==> src/rtl/smm_intc_pkg.sv <==
// Shared constants, state encoding and helpers for the smm interrupt controller.
package smm_intc_pkg;

    localparam logic [1:0] REG_PENDING = 2'd0;
    localparam logic [1:0] REG_MASK    = 2'd1;
    localparam logic [1:0] REG_EDGE    = 2'd2;
    localparam logic [1:0] REG_VEC_CLR = 2'd3;

    localparam int VEC_ACTIVE_BIT = 31;
    localparam int VEC_ID_LSB     = 0;
    localparam int VEC_ID_W       = 5;

    typedef enum logic [1:0] {
        ST_IDLE   = 2'd0,
        ST_ASSERT = 2'd1,
        ST_GAP    = 2'd2
    } intc_state_e;

    // Replace only the byte lanes selected by be.
    function automatic logic [31:0] be_merge(input logic [31:0] old_val,
                                             input logic [31:0] wr_val,
                                             input logic [3:0]  be);
        logic [31:0] lane_mask;
        lane_mask = {{8{be[3]}}, {8{be[2]}}, {8{be[1]}}, {8{be[0]}}};
        return (old_val & ~lane_mask) | (wr_val & lane_mask);
    endfunction

endpackage

==> src/rtl/smm_intc_prio_enc.sv <==
// Lowest-index-wins priority encoder: returns the index of the lowest set request bit.
module smm_intc_prio_enc
    import smm_intc_pkg::*;
#(
    parameter int NUM_SRC = 8
) (
    input  logic [NUM_SRC-1:0]  req,
    output logic [VEC_ID_W-1:0] id,
    output logic                valid
);

    // Scan from the top down so the lowest set index is written last.
    always_comb begin
        id    = 5'd0;
        valid = 1'b0;
        for (int i = NUM_SRC - 1; i >= 0; i--) begin
            id    = req[i] ? 5'(i) : id;
            valid = valid | req[i];
        end
    end

endmodule

==> src/rtl/smm_intc.sv <==
// smm interrupt controller: pending/mask/edge-select/vector registers and request handshake FSM.
// Optional input synchronizer enabled by defining SMM_INTC_SYNC_EN.
module smm_intc
    import smm_intc_pkg::*;
#(
    parameter int          NUM_SRC      = 8,
    parameter logic [15:0] BASE_ADDR    = 16'hFF00,
    parameter logic [31:0] EDGE_DEFAULT = 32'h0000_0000
) (
    input  logic               CLK,
    input  logic               RESET_N,
    input  logic [NUM_SRC-1:0] IRQ_SRC,
    input  logic               CS,
    input  logic               RNW,
    input  logic [15:0]        ADDR,
    input  logic [3:0]         BE,
    input  logic [31:0]        WDATA,
    output logic [31:0]        RDATA,
    output logic               INTERRUPT,
    input  logic               INTERRUPT_ACK
);

    localparam logic [31:0] SRC_MASK = (NUM_SRC >= 32) ? 32'hFFFF_FFFF
                                                       : ((32'd1 << NUM_SRC) - 32'd1);

    logic [31:0]         irq_s;
    logic [31:0]         irq_prev_r;
    logic [31:0]         pending_r;
    logic [31:0]         mask_r;
    logic [31:0]         edge_sel_r;
    logic [31:0]         rise_s;
    logic [31:0]         clr_s;
    logic [31:0]         edge_chg_s;
    logic [31:0]         pending_nxt_s;
    logic [31:0]         mask_wr_s;
    logic [31:0]         edge_wr_s;
    logic [31:0]         clr_wr_s;
    logic [31:0]         ack_clr_s;
    logic [31:0]         rd_val_s;
    logic [31:0]         rdata_r;
    logic [NUM_SRC-1:0]  eligible_s;
    logic [VEC_ID_W-1:0] prio_id_s;
    logic                prio_valid_s;
    logic                access_s;
    logic                wr_s;
    logic                rd_s;
    logic [1:0]          reg_sel_s;
    logic                unused_addr_s;

    intc_state_e         state_r;
    logic                interrupt_r;
    logic                vec_active_r;
    logic [VEC_ID_W-1:0] vec_id_r;

`ifdef SMM_INTC_SYNC_EN
    logic [NUM_SRC-1:0] sync1_r;
    logic [NUM_SRC-1:0] sync2_r;

    // Two-flop synchronizer for asynchronous peripheral lines.
    always_ff @(posedge CLK or negedge RESET_N) begin
        if (!RESET_N) begin
            sync1_r <= '0;
            sync2_r <= '0;
        end else begin
            sync1_r <= IRQ_SRC;
            sync2_r <= sync1_r;
        end
    end

    assign irq_s = 32'(sync2_r);
`else
    assign irq_s = 32'(IRQ_SRC);
`endif

    assign access_s      = CS & (ADDR[15:4] == BASE_ADDR[15:4]);
    assign wr_s          = access_s & ~RNW;
    assign rd_s          = access_s & RNW;
    assign reg_sel_s     = ADDR[3:2];
    assign unused_addr_s = ^ADDR[1:0];

    // Register write values, clear sources and next-pending computation.
    always_comb begin
        mask_wr_s  = be_merge(mask_r, WDATA, BE) & SRC_MASK;
        edge_wr_s  = be_merge(edge_sel_r, WDATA, BE) & SRC_MASK;
        clr_wr_s   = be_merge(32'h0000_0000, WDATA, BE) & SRC_MASK;
        rise_s     = irq_s & ~irq_prev_r;
        ack_clr_s  = ((state_r == ST_ASSERT) && INTERRUPT_ACK && edge_sel_r[vec_id_r])
                     ? (32'd1 << vec_id_r) : 32'h0000_0000;
        clr_s      = ((wr_s && (reg_sel_s == REG_VEC_CLR)) ? clr_wr_s : 32'h0000_0000) | ack_clr_s;
        edge_chg_s = (wr_s && (reg_sel_s == REG_EDGE)) ? (edge_wr_s ^ edge_sel_r) : 32'h0000_0000;
        // A new rising edge beats a clear in the same cycle; a mode change forces the bit low.
        pending_nxt_s = ~edge_chg_s & SRC_MASK &
                        ((edge_sel_r & (rise_s | (pending_r & ~clr_s))) | (~edge_sel_r & irq_s));
    end

    // Source status registers and software-visible configuration.
    always_ff @(posedge CLK or negedge RESET_N) begin
        if (!RESET_N) begin
            irq_prev_r <= 32'h0000_0000;
            pending_r  <= 32'h0000_0000;
            mask_r     <= 32'h0000_0000;
            edge_sel_r <= EDGE_DEFAULT & SRC_MASK;
        end else begin
            irq_prev_r <= irq_s;
            pending_r  <= pending_nxt_s;
            mask_r     <= (wr_s && (reg_sel_s == REG_MASK)) ? mask_wr_s : mask_r;
            edge_sel_r <= (wr_s && (reg_sel_s == REG_EDGE)) ? edge_wr_s : edge_sel_r;
        end
    end

    assign eligible_s = pending_r[NUM_SRC-1:0] & mask_r[NUM_SRC-1:0];

    smm_intc_prio_enc #(.NUM_SRC(NUM_SRC)) u_prio_enc (
        .req   (eligible_s),
        .id    (prio_id_s),
        .valid (prio_valid_s)
    );

    // Request handshake: latch the winner, hold it until acked, then force one low cycle.
    always_ff @(posedge CLK or negedge RESET_N) begin
        if (!RESET_N) begin
            state_r      <= ST_IDLE;
            interrupt_r  <= 1'b0;
            vec_active_r <= 1'b0;
            vec_id_r     <= 5'd0;
        end else begin
            case (state_r)
                ST_IDLE: begin
                    if (prio_valid_s) begin
                        state_r      <= ST_ASSERT;
                        interrupt_r  <= 1'b1;
                        vec_active_r <= 1'b1;
                        vec_id_r     <= prio_id_s;
                    end else begin
                        state_r      <= ST_IDLE;
                    end
                end
                ST_ASSERT: begin
                    if (INTERRUPT_ACK) begin
                        state_r      <= ST_GAP;
                        interrupt_r  <= 1'b0;
                        vec_active_r <= 1'b0;
                    end else begin
                        state_r      <= ST_ASSERT;
                    end
                end
                ST_GAP: begin
                    state_r <= ST_IDLE;
                end
                default: begin
                    state_r      <= ST_IDLE;
                    interrupt_r  <= 1'b0;
                    vec_active_r <= 1'b0;
                end
            endcase
        end
    end

    // Read data multiplexer.
    always_comb begin
        rd_val_s = 32'h0000_0000;
        case (reg_sel_s)
            REG_PENDING: rd_val_s = pending_r;
            REG_MASK:    rd_val_s = mask_r;
            REG_EDGE:    rd_val_s = edge_sel_r;
            REG_VEC_CLR: begin
                rd_val_s[VEC_ACTIVE_BIT]                    = vec_active_r;
                rd_val_s[VEC_ID_LSB +: VEC_ID_W]            = vec_id_r;
            end
            default:     rd_val_s = 32'h0000_0000;
        endcase
    end

    // Registered read data, zero whenever no read was accepted the previous cycle.
    always_ff @(posedge CLK or negedge RESET_N) begin
        if (!RESET_N) begin
            rdata_r <= 32'h0000_0000;
        end else begin
            rdata_r <= rd_s ? rd_val_s : 32'h0000_0000;
        end
    end

    assign RDATA     = rdata_r;
    assign INTERRUPT = interrupt_r;

endmodule
==> config.mk <==
export PLATFORM = asap7
export DESIGN_NAME = smm_intc
export DESIGN_NICKNAME = d
export VERILOG_FILES = /design/src/rtl/smm_intc_pkg.sv /design/src/rtl/smm_intc_prio_enc.sv /design/src/rtl/smm_intc.sv
export SDC_FILE = /design/constraint.sdc
export NUM_CORES = 1
export LEC_CHECK = 0
export BUFFER_PORTS_ARGS = -buffer_cell BUFx2_ASAP7_75t_R
export CAP_MARGIN = 30
export CORE_MARGIN = 2.5
export CORE_UTILIZATION = 25
export CORNER = BC
export CTS_CLUSTER_DIAMETER = 50
export DETAILED_ROUTE_END_ITERATION = 10
export HOLD_SLACK_MARGIN = 5.0
export PLACE_DENSITY = 0.5
export SKIP_LAST_GASP = 1
export SLEW_MARGIN = 20
export SYNTH_ARGS = -nofsm -noshare
export SYNTH_HDL_FRONTEND = slang
export SYNTH_SLANG_ARGS = --single-unit
==> constraint.sdc <==
# times in ps, capacitances in fF
create_clock -name CLK -period 245 [get_ports CLK]
set_input_delay 49 -clock CLK [delete_from_list [all_inputs] [get_ports CLK]]
set_output_delay 49 -clock CLK [all_outputs]
set_load 10 [all_outputs]
### Word level (Yosys, flattened, before mapping)

Cells that the tools add are included.

* register bits after elaboration: 96
* logic and storage cells: 83

* order comparisons: 1
* eq/ne operators: 8
* shifts and indexed selects: 1
* multiplexer cells: 23
* bitwise operators: 32
* reductions and logical operators: 10

Operators by type and width (count)
* $and A8 B32 Y32: 3
* $pmux W26 S3: 1
* $mux W32: 2
* $not A8 Y32: 2
* $or A32 B32 Y32: 2
* $mux W5: 7
* $and A32 B32 Y32: 1
* $and A32 B8 Y32: 1
* $and A8 B8 Y8: 4
* $not A32 Y32: 1
* $or A8 B32 Y32: 1
* $shl A1 B5 Y32 const A: 1
* $pmux W5 S4: 1
* $mux W8: 2
* $not A8 Y8: 2
* $or A8 B8 Y8: 2
* $eq A12 B12 Y1 const B: 1
* $xor A8 B8 Y8: 1
* $or A1 B1 Y1: 7
* $eq A2 B2 Y1 const B: 3
* $lt A5 B6 Y1 const B: 1
* $pmux W1 S3: 2
* $bmux W1 S5: 1
* $logic_and A1 B1 Y1: 5
* other kinds (12): 21

### Longest topological paths before layout

Gate-level depths: netlist of the first run.

* depth in word-level cells: 12
* mapped depth: 8
* gate-level depth less buffers: 5

### Hierarchy

A second synthesis of the first run with hierarchy kept.

* cells, all modules: 344
* area, all modules: 45.679 µm²

By module, submodules not included
* smm_intc: times used 1, cells each 324, area each 44.061 µm², sequential area each 18.575 µm²
* smm_intc_prio_enc: times used 1, cells each 20, area each 1.618 µm², sequential area each 0.000 µm²

### Worst setup path before layout of the first run

OpenSTA, ideal clock, no wires.

* path kind: input to register
* start: input port ADDR[15]
* end: register edge_sel_r[3]
* setup time: 14.7 ps
* arrival: 187.8 ps
* required time: 230.3 ps
* setup slack: 42.5 ps
* stages on the path: 7
* cell sequence: AND4x1 -> AND4x1 -> BUFx6f -> AND4x1 -> BUFx6f -> BUFx6f -> OA21x2

* cells in the longest elaborated chain, start to end: 4

Ends and longest elaborated chain
* start: declaration: line smm_intc.sv:15 `input logic [15:0] ADDR,`
* $eq A12 B12 Y1: line smm_intc.sv:75 `assign access_s = CS & (ADDR[15:4] == BASE_ADDR[15:4]);`
* $and A1 B1 Y1: line smm_intc.sv:75
* $and A1 B1 Y1: line smm_intc.sv:76 `assign wr_s = access_s & ~RNW;`
* $logic_and A1 B1 Y1: line smm_intc.sv:107 `edge_sel_r <= (wr_s && (reg_sel_s == REG_EDGE)) ? edge_wr_s : edge_sel_r;`
* end signal: assignment: line smm_intc.sv:102 `edge_sel_r <= EDGE_DEFAULT & SRC_MASK;`
* end signal: assignment: line smm_intc.sv:107
* end: declaration: line smm_intc.sv:30 `logic [31:0] edge_sel_r;`

Every way passes these cells.
A chain may end at the register's enable or synchronous reset.

### Worst setup path after layout of the first run

* start: register mask_r[3]
* end: register vec_id_r[0]

* cells in the longest elaborated chain, start to end: 6
* elaborated cells on any way between the ends: 10

Ends and longest elaborated chain
* start: declaration: line smm_intc.sv:29 `logic [31:0] mask_r;`
* start signal: assignment: line smm_intc.sv:106 `mask_r <= (wr_s && (reg_sel_s == REG_MASK)) ? mask_wr_s : mask_r;`
* $and A8 B8 Y8 (*): line smm_intc.sv:111 `assign eligible_s = pending_r[NUM_SRC-1:0] & mask_r[NUM_SRC-1:0];`
* $or A1 B1 Y1 (4 in a row): line smm_intc_prio_enc.sv:18 `valid = valid | req[i];`
* $reduce_and A2 Y1 (no line)
* end signal: assignment: line smm_intc.sv:133 `vec_id_r <= prio_id_s;`
* end: declaration: line smm_intc.sv:53 `logic [VEC_ID_W-1:0] vec_id_r;`

Every way passes the cells marked *; elsewhere a longest branch is shown, timed or not.

==> results of run 1 <==
## cells in the final DEF, fill, tap and decap left out, types with 2 or more instances in the layout
cell type / count
AOI21x1: 2
AOI22x1: 8
OA211x2: 9
OAI22x1: 7
BUFx4: 5
TIEHIx1: 47
INVx1: 30
DFFASRHQNx1: 47
AO21x1: 20
OA21x2: 10
BUFx2: 53
AND2x2: 12
AND3x1: 13
AND4x2: 4
OR4x1: 8
NAND2x1: 13
NOR2x1: 20
OAI21x1: 9
OR3x1: 2
OA22x2: 3
AND4x1: 13
XNOR2x2: 8
BUFx3: 6
TIELOx1: 23
## registers in the layout, summed over array words and instances (netlist names)
signal,cells
edge_sel_r,8
vec_active_r,1
irq_prev_r,8
state_r,2
vec_id_r,3
pending_r,8
mask_r,8
RDATA,9
## power groups by stage
stage	clock, mW	sequential (mW)	combinational (mW)
2_1_floorplan	0	0.299	0.219
3_3_place_gp	0	0.323	0.228
3_5_place_dp	0	0.323	0.228
4_1_cts	0.197	0.316	0.231
5_1_grt	0.205	0.319	0.244
6_report	0.194	0.317	0.231
## routing by layer
layer	vias to the layer above	wire [microns]	part of all wire
M7	-	0	0
M6	0	0	0
M5	2	87	0.092
M4	57	78	0.082
M3	144	393	0.42
M2	1533	386	0.41
M1	1068	-	-
## cell type report
class / count / area [sq um] / share of cell area
Clock buffer: 7 / 0.919 / 0.0193
Clock inverter: 1 / 0.0729 / 0.00153
Inverter: 30 / 1.31 / 0.0275
Multi-Input combinational cell: 166 / 17.5 / 0.366
Sequential cell: 47 / 17.8 / 0.373
Tap cell: 92 / 2.68 / 0.0562
Tie cell: 70 / 3.06 / 0.0642
Timing Repair Buffer: 59 / 4.39 / 0.0920
## logic make-up after synthesis
kind of cell | Yosys count | synth area share
AO/OA/AOI/OAI | 70 | 0.199
XOR/XNOR | 8 | 0.0321
buffers and inverters | 68 | 0.116
flip-flops | 47 | 0.445
other | 2 | 0.00219
AND/OR/NAND/NOR | 88 | 0.206
## how the worst min path moves through the flow
stage / slack, ps / from / to / cells after the start
floorplan: 32 / RESET_N / RDATA[0] / 0
detailed placement: 44 / irq_prev_r[1] / pending_r[1] / 2
finish: 14 / IRQ_SRC[4] / irq_prev_r[4] / 2
CTS: 13 / IRQ_SRC[4] / irq_prev_r[4] / 2
global route: 11 / IRQ_SRC[3] / irq_prev_r[3] / 2
global placement: 44 / irq_prev_r[5] / pending_r[5] / 2
## worst max-delay path, delay by kind of cell (launching register included)
kind             cells  cell delay [ps]
flip-flops           1               59
AO/OA/AOI/OAI        4               96
AND/OR/NAND/NOR      1               28
## through the flow
stage | total power, mW | util
floorplan | 0.518 | -
global placement | 0.551 | 0.295
detailed placement | 0.551 | 0.295
CTS | 0.745 | 0.305
global route | 0.768 | 0.305
finish | 0.742 | 0.305
## what timing repair did
action / CTS / global route
gates resized for setup: 0 / 0
setup buffers: 0 / 0
hold buffers: 8 / 0
endpoints found under the hold margin: 8 / 0
==> impl_metrics.ini, run 1 <==
[outcome]
status = finished clean

[yosys]
synth.cell_area_sq_um = 40.0
synth-seq-area-share = 0.445
yosysMostFrequentCell = DFFASRHQNx1
ys_types = 30
synth_cells = 283
synth_top_area_cell = DFFASRHQNx1
synth_common_cells = 47 x DFFASRHQNx1, 31 x BUFx2, 30 x INVx1, 20 x AO21x1, 20 x NOR2x1
avgSynthCellArea_sq_um = 0.141
synth.top_cell.area_share = 0.445
synth_area_leaders = DFFASRHQNx1 45%, BUFx2 5.6%, AO21x1 4.4%
synth-seq-cells = 47
ys_warn_count = 1
postSynth.topFlopCell = DFFASRHQNx1
ys_async_sr_fraction = 1.00

[die]
die_h_microns = 17.7
core_area_sq_um = 156
die_area_sq_um = 312
initial_core_util = 0.256
rows = 46
dieWidth_microns = 17.7
ios = 98

[clock_tree]
cts_root_buf = BUFx4
cts_buffer_depth = 2
clk_pin_slew_ps = 21
insertion_delay_ps = 45
clock_sinks = 47
cts_max_level = 2
cts_tree = done
cts_inserted_buffers = 5

[sta]
relSlewSlack = 0.413
period_needed_ps = 186
tightest_slew_ps = 188
tns_ps = 0
fin_crit_sh = 0.758
fin_ws_ps = 59.2
drv_slew = 0
grt_setup_unrepaired = no
holdWs_ps = 13.9
setup_violations = 0
final-hold-violation-count = 0
clock_skew_ps = 3.09
fmax_ghz = 5.38

[cells_and_area]
final_area_sq_um = 47.7
nFillCells = 789
syn_to_final_growth_pct = 19.2
final_cell_count_no_fill = 472
drive_above_1_share = 0.303
diodes = 0
nets = 444

[route]
postRouteWirelength_microns = 946
ant_nets = 0
drt_iter0_markers = 57
dr.pass1.iters = 4
via_per_inst = 5.94
drc = 0
wire_per_inst_microns = 2.00
route.vias.total = 2804

[pwr]
p_switching_uw = 280
power_density_mw_per_mm2 = 15500
p_sw_frac = 0.378
clockPowerShare = 0.261
ir_drop_mv = 3.93
p_leak_nw = 24.2
p_comb_frac = 0.312
power_frac_seq = 0.427
p_int_uw = 461

[place]
placed_area_sq_um = 46.1
gp_congestion = 0.561
place_inst = 456
pre_cts_ws_ps = 31.0
port-buffer-count = 45
hpwl_microns = 747

[setup_path]
cp.arrival_ps = 228
path_common_cell = OA211x2
r2r_end = vec_id_r[0]
crit_type = reg -> reg
slowest_delay_ps = 59
reg2reg_from = mask_r[3]
rr_worst_depth = 5
crit_fanout = 4
r2r_setup_slack_ps = 59
crit_path_top_delay_cell = DFFASRHQNx1
crit_path_end = vec_id_r[0]
crit_path_end_kind = flop
start_kind = flop
cp_cell_sequence = OAI22x1 -> OR3x1 -> OA211x2 -> OA211x2 -> AO21x1
startpoint = mask_r[3]
cp_data_required_time_ps = 287

[global_routing]
use_m3 = 0.0637
grt.busiest_layer = M2
grtUsageTotal = 0.0370
use_m4 = 0.0163
grt_util_m2 = 0.0824
grt_pass1_wl_microns = 1440
first_global_vias = 2598
grt-ovfl-total = 0
grt_max_degree = 48

[run]
cap_violations = 0

[worst_hold_path]
min_path_type = in -> reg
No activity file was read; power rests on OpenSTA's default activity.
==> inputs of run 2 (changes only) <==
--- a/config.mk
+++ b/config.mk
@@ -13,7 +13,7 @@
 export CTS_CLUSTER_DIAMETER = 50
 export DETAILED_ROUTE_END_ITERATION = 10
 export HOLD_SLACK_MARGIN = 5.0
-export PLACE_DENSITY = 0.5
+export PLACE_DENSITY = 0.52
 export SKIP_LAST_GASP = 1
 export SLEW_MARGIN = 20
 export SYNTH_ARGS = -nofsm -noshare
==> constraint.sdc (replaced) <==
# times in ps, capacitances in fF
create_clock -name CLK -period 170 [get_ports CLK]
set_input_delay 34 -clock CLK [delete_from_list [all_inputs] [get_ports CLK]]
set_output_delay 34 -clock CLK [all_outputs]
set_load 10 [all_outputs]
==> run 2 against run 1 <==
Effect of this change:
- clock power rose by 32%
- non-clock buffer count rose by 49
- register-to-register slack got worse by 56 ps
- final cell count rose by 10%
- power rose by 49%
- combinational power rose by 77%
- maximum frequency rose by 11%
- global-route usage rose by 0.18 points
- core utilization rose by 2.8 points
- sequential power rose by 37%
==> impl_metrics.ini, run 2 (same netlist as run 1, synthesis figures left out) <==
[cells_and_area]
nets = 493
final_common_cell = BUFx2
syn_to_final_growth_pct = 30.3
final_cell_count_no_fill = 521
diodes = 0
largest_register_ff_count = 9
finish.utilization = 0.334
final_area_sq_um = 52.1
layout_common_cells = 72 x BUFx2, 47 x DFFASRHQNx1, 47 x TIEHIx1
drive_above_1_share = 0.392

[route]
wl_m4_microns = 82
wl_m3_microns = 446
drt_iter0_markers = 43
postRouteWirelength_microns = 1000
wire_per_inst_microns = 1.93
via_per_inst = 5.88
wl_m2_microns = 407
route.vias.total = 3061
ant_nets = 0
dr.pass1.iters = 3
drc = 0

[sta]
fin_ws_ps = 3.21
setup_violations = 0
fin_crit_sh = 0.981
relSlewSlack = 0.827
grt_setup_unrepaired = yes
drv_slew = 0
fmax_ghz = 6.00
final-hold-violation-count = 0
holdWs_ps = 7.36
clock_skew_ps = 3.01
period_needed_ps = 167
tightest_slew_ps = 55.4
tns_ps = 0

[global_routing]
grt-ovfl-total = 0
grtUsageTotal = 0.0387
grt_pass1_wl_microns = 1520
grt_max_degree = 35
first_global_vias = 2840

[place]
placed_area_sq_um = 49.2
port-buffer-count = 45
place_inst = 486
hpwl_microns = 814
gp_congestion = 0.555
pre_cts_ws_ps = -16.6

[setup_path]
cp.arrival_ps = 197
cp_data_required_time_ps = 200
crit_type = reg -> reg
rr_worst_depth = 5
startpoint = vec_id_r[1]
start_kind = flop
crit_path_end_kind = flop
reg2reg_from = vec_id_r[1]
crit_fanout = 5

[run]
cap_violations = 0

[clock_tree]
cts_max_level = 2
cts_tree = done
clk_pin_slew_ps = 20
cts_buffer_depth = 2
cts_inserted_buffers = 5
cts_root_buf = BUFx4
clock_sinks = 47
insertion_delay_ps = 44

[die]
dieWidth_microns = 17.7
die_h_microns = 17.7
ios = 98
die_area_sq_um = 312
initial_core_util = 0.256
core_area_sq_um = 156
rows = 46

[worst_hold_path]
min_path_type = in -> reg
min_path_cells = 2
hp-start = WDATA[3]

[pwr]
power_density_mw_per_mm2 = 21100
total_power_mw = 1.10
ir_drop_mv = 4.83
p_leak_nw = 28.7

[outcome]
status = finished clean
==> run 2: cell type report <==
| type | instances | area, sq um |
|---|---|---|
| Fill cell | 777 | 104 |
| Tie cell | 70 | 3.06 |
| Timing Repair Buffer | 108 | 8.72 |
| Clock buffer | 8 | 0.889 |
| Multi-Input combinational cell | 166 | 17.6 |
| Sequential cell | 47 | 17.8 |
| Inverter | 30 | 1.33 |
| Tap cell | 92 | 2.68 |
==> run 2: per-layer routing <==
metal	GRT usage	share of wire	vias to the layer above
M1	-	-	1166
M2	0.0874	0.41	1690
M3	0.0729	0.44	152
M4	0.0143	0.082	53
M5	0.0144	0.066	0
M6	0	0	0
M7	0	0	-
==> run 2: worst paths after layout <==
| check | endpoint | slack, ps |
|---|---|---|
| setup / recovery | pending_r[6] | 3 |
| hold / removal | mask_r[3] | 7 |
| setup reg to reg | pending_r[6] | 3 |
| hold reg to reg | pending_r[0] | 42 |
| max in group asynchronous | irq_prev_r[1] | 103 |
| min in group asynchronous | mask_r[7] | 16 |
==> run 2: report_power, final <==
group          switching, mW  total (mW)  internal, mW
Clock                  0.131       0.257         0.125
Sequential            0.0497       0.435         0.386
Combinational          0.229       0.410         0.181
==> run 2: critical path, cell delays in order, from the launching register on <==
cell and delay (ps):
DFFASRHQNx1 57, INVx2 14, AND4x1 22, AND4x1 18
OR4x1 29, AOI22x1 11
==> run 2: timing repair <==
action,CTS,global route
resized for setup,0,1
setup endpoints to repair,0,6
hold buffers,23,2
setup buffers,0,2
endpoints found under the hold margin,39,3
==> inputs of run 3 (changes only) <==
--- a/config.mk
+++ b/config.mk
@@ -8,12 +8,12 @@
 export BUFFER_PORTS_ARGS = -buffer_cell BUFx2_ASAP7_75t_R
 export CAP_MARGIN = 30
 export CORE_MARGIN = 2.5
-export CORE_UTILIZATION = 25
+export CORE_UTILIZATION = 47
 export CORNER = BC
 export CTS_CLUSTER_DIAMETER = 50
 export DETAILED_ROUTE_END_ITERATION = 10
 export HOLD_SLACK_MARGIN = 5.0
-export PLACE_DENSITY = 0.52
+export PLACE_DENSITY = 0.82
 export SKIP_LAST_GASP = 1
 export SLEW_MARGIN = 20
 export SYNTH_ARGS = -nofsm -noshare
==> run 3 against run 2 <==
Effect of this change:
- sequential cell count is the same
- sequential power is essentially flat
- routed wire length shrank 9.6%
- worst hold slack gained 1.8 ps
- power shrank 4.4%
- maximum frequency shrank 0.73%
- via count is the same
- count of clock-buffer cells in the layout shrank 2
- final cell count shrank 4.0%
- combinational power shrank 2%
- critical path type unchanged
- critical endpoint is now pending_r[2]
==> impl_metrics.ini, run 3 (same netlist as run 1, synthesis figures left out) <==
[outcome]
status = finished clean

[die]
die_area_sq_um = 202
core_area_sq_um = 81.8
initial_core_util = 0.489
ios = 98
rows = 33
dieWidth_microns = 14.2
die_h_microns = 14.2

[pwr]
p_switching_uw = 417
p_int_uw = 636
p_sw_frac = 0.396
power_density_mw_per_mm2 = 20400
p_leak_nw = 29.1
p_comb_frac = 0.383
ir_drop_mv = 5.20
clockPowerShare = 0.205
power_frac_seq = 0.412

[setup_path]
cp.arrival_ps = 196
crit_type = reg -> reg
start_kind = flop
crit_path_top_delay_cell = DFFASRHQNx1
path_delay_family = flip-flops
crit_path_end_kind = flop
crit_fanout = 5
slowest_delay_ps = 59
path_buf_inv = 1
cp_cell_sequence = BUFx3 -> OA21x2 -> AND4x1 -> OR4x1 -> AOI22x1
cp_data_required_time_ps = 198

[worst_hold_path]
min_path_type = in -> reg

[global_routing]
grt_max_degree = 24
grt_pass1_wl_microns = 1440
grtUsageTotal = 0.0546
grt-ovfl-total = 0
first_global_vias = 2943

[clock_tree]
cts_max_level = 2
insertion_delay_ps = 43
cts_tree = done
clk_pin_slew_ps = 33
cts_root_buf = BUFx2
clock_sinks = 47
cts_buffer_depth = 2
cts_inserted_buffers = 5

[sta]
tightest_slew_ps = 53.4
fin_crit_sh = 0.988
holdWs_ps = 9.12
drv_slew = 0
period_needed_ps = 168
grt_setup_unrepaired = yes
clock_skew_ps = 4.82
relSlewSlack = 0.833
final-hold-violation-count = 0
setup_violations = 0
fmax_ghz = 5.95

[route]
postRouteWirelength_microns = 907
wl_m4_microns = 108
dr.pass1.iters = 4
drt_iter0_markers = 78
route.vias.total = 3061
via_per_inst = 6.12
wl_m2_microns = 312
ant_nets = 0
drc = 0
wire_per_inst_microns = 1.81
wl_m3_microns = 420

[cells_and_area]
syn_to_final_growth_pct = 29.0
final_common_cell = BUFx2
diodes = 0
nets = 498
largest_register_ff_count = 9
layout_common_cells = 76 x BUFx2, 47 x DFFASRHQNx1, 47 x TIEHIx1
final_cell_count_no_fill = 500
drive_above_1_share = 0.399

[place]
gp_congestion = 0.557
hpwl_microns = 742
port-buffer-count = 45
place_inst = 463

[run]
cap_violations = 0
## run 3: layer usage
layer,part of all wire,GRT usage,vias up
M5,0.072,0.0215,0
M1,-,-,1176
M7,0,0,-
M6,0,0,0
M3,0.46,0.110,204
M4,0.12,0.0219,53
M2,0.34,0.113,1628
## run 3: through the flow
step / setup TNS, ps / util / area [sq um] / worst slack, ps / power (mW)
2_1_floorplan: -129 / - / 43.4 / -12.2 / 0.746
3_3_place_gp: -201 / 0.596 / 48.7 / -12.8 / 0.822
3_5_place_dp: -234 / 0.596 / 48.7 / -13.7 / 0.828
4_1_cts: 0 / 0.628 / 51.4 / 1.72 / 1.05
5_1_grt: -9.53 / 0.631 / 51.6 / -3.30 / 1.09
6_report: 0 / 0.631 / 51.6 / 1.98 / 1.05
## run 3: path summary, 6_finish.rpt
kind                          startpoint            end  slack (ps)  depth (start not counted)
min in group asynchronous        RESET_N       RDATA[6]          10                          3
min reg2reg                irq_prev_r[4]   pending_r[4]          40                          2
max                          vec_id_r[1]   pending_r[2]           2                          5
max in group asynchronous        RESET_N  edge_sel_r[3]         139                          3
min                             WDATA[3]      mask_r[3]           9                          2
max reg2reg                  vec_id_r[1]   pending_r[2]           2                          5
## run 3: what timing repair did
item,CTS,global route
resized for setup,0,1
hold buffers,25,1
pin swaps,2,7
endpoints found under the setup margin,1,6
setup buffers,1,2
hold endpoints to repair,35,1
## run 3: power groups by stage
stage | registers, mW | logic (mW) | clock network (mW)
6_report | 0.434 | 0.403 | 0.216
3_5_place_dp | 0.443 | 0.386 | 0
4_1_cts | 0.433 | 0.399 | 0.218
3_3_place_gp | 0.442 | 0.380 | 0
5_1_grt | 0.438 | 0.422 | 0.227
2_1_floorplan | 0.431 | 0.315 | 0
## run 3: area by class of cell
cell class / instances / area [sq um]
inverters: 30 / 1.33
repair buffers: 113 / 9.14
fillers: 441 / 30.2
flip-flops and latches: 47 / 17.8
clock inverters: 2 / 0.175
multi-input cells: 166 / 17.6
well taps: 66 / 1.92
tie cells: 70 / 3.06
clock buffers: 6 / 0.539
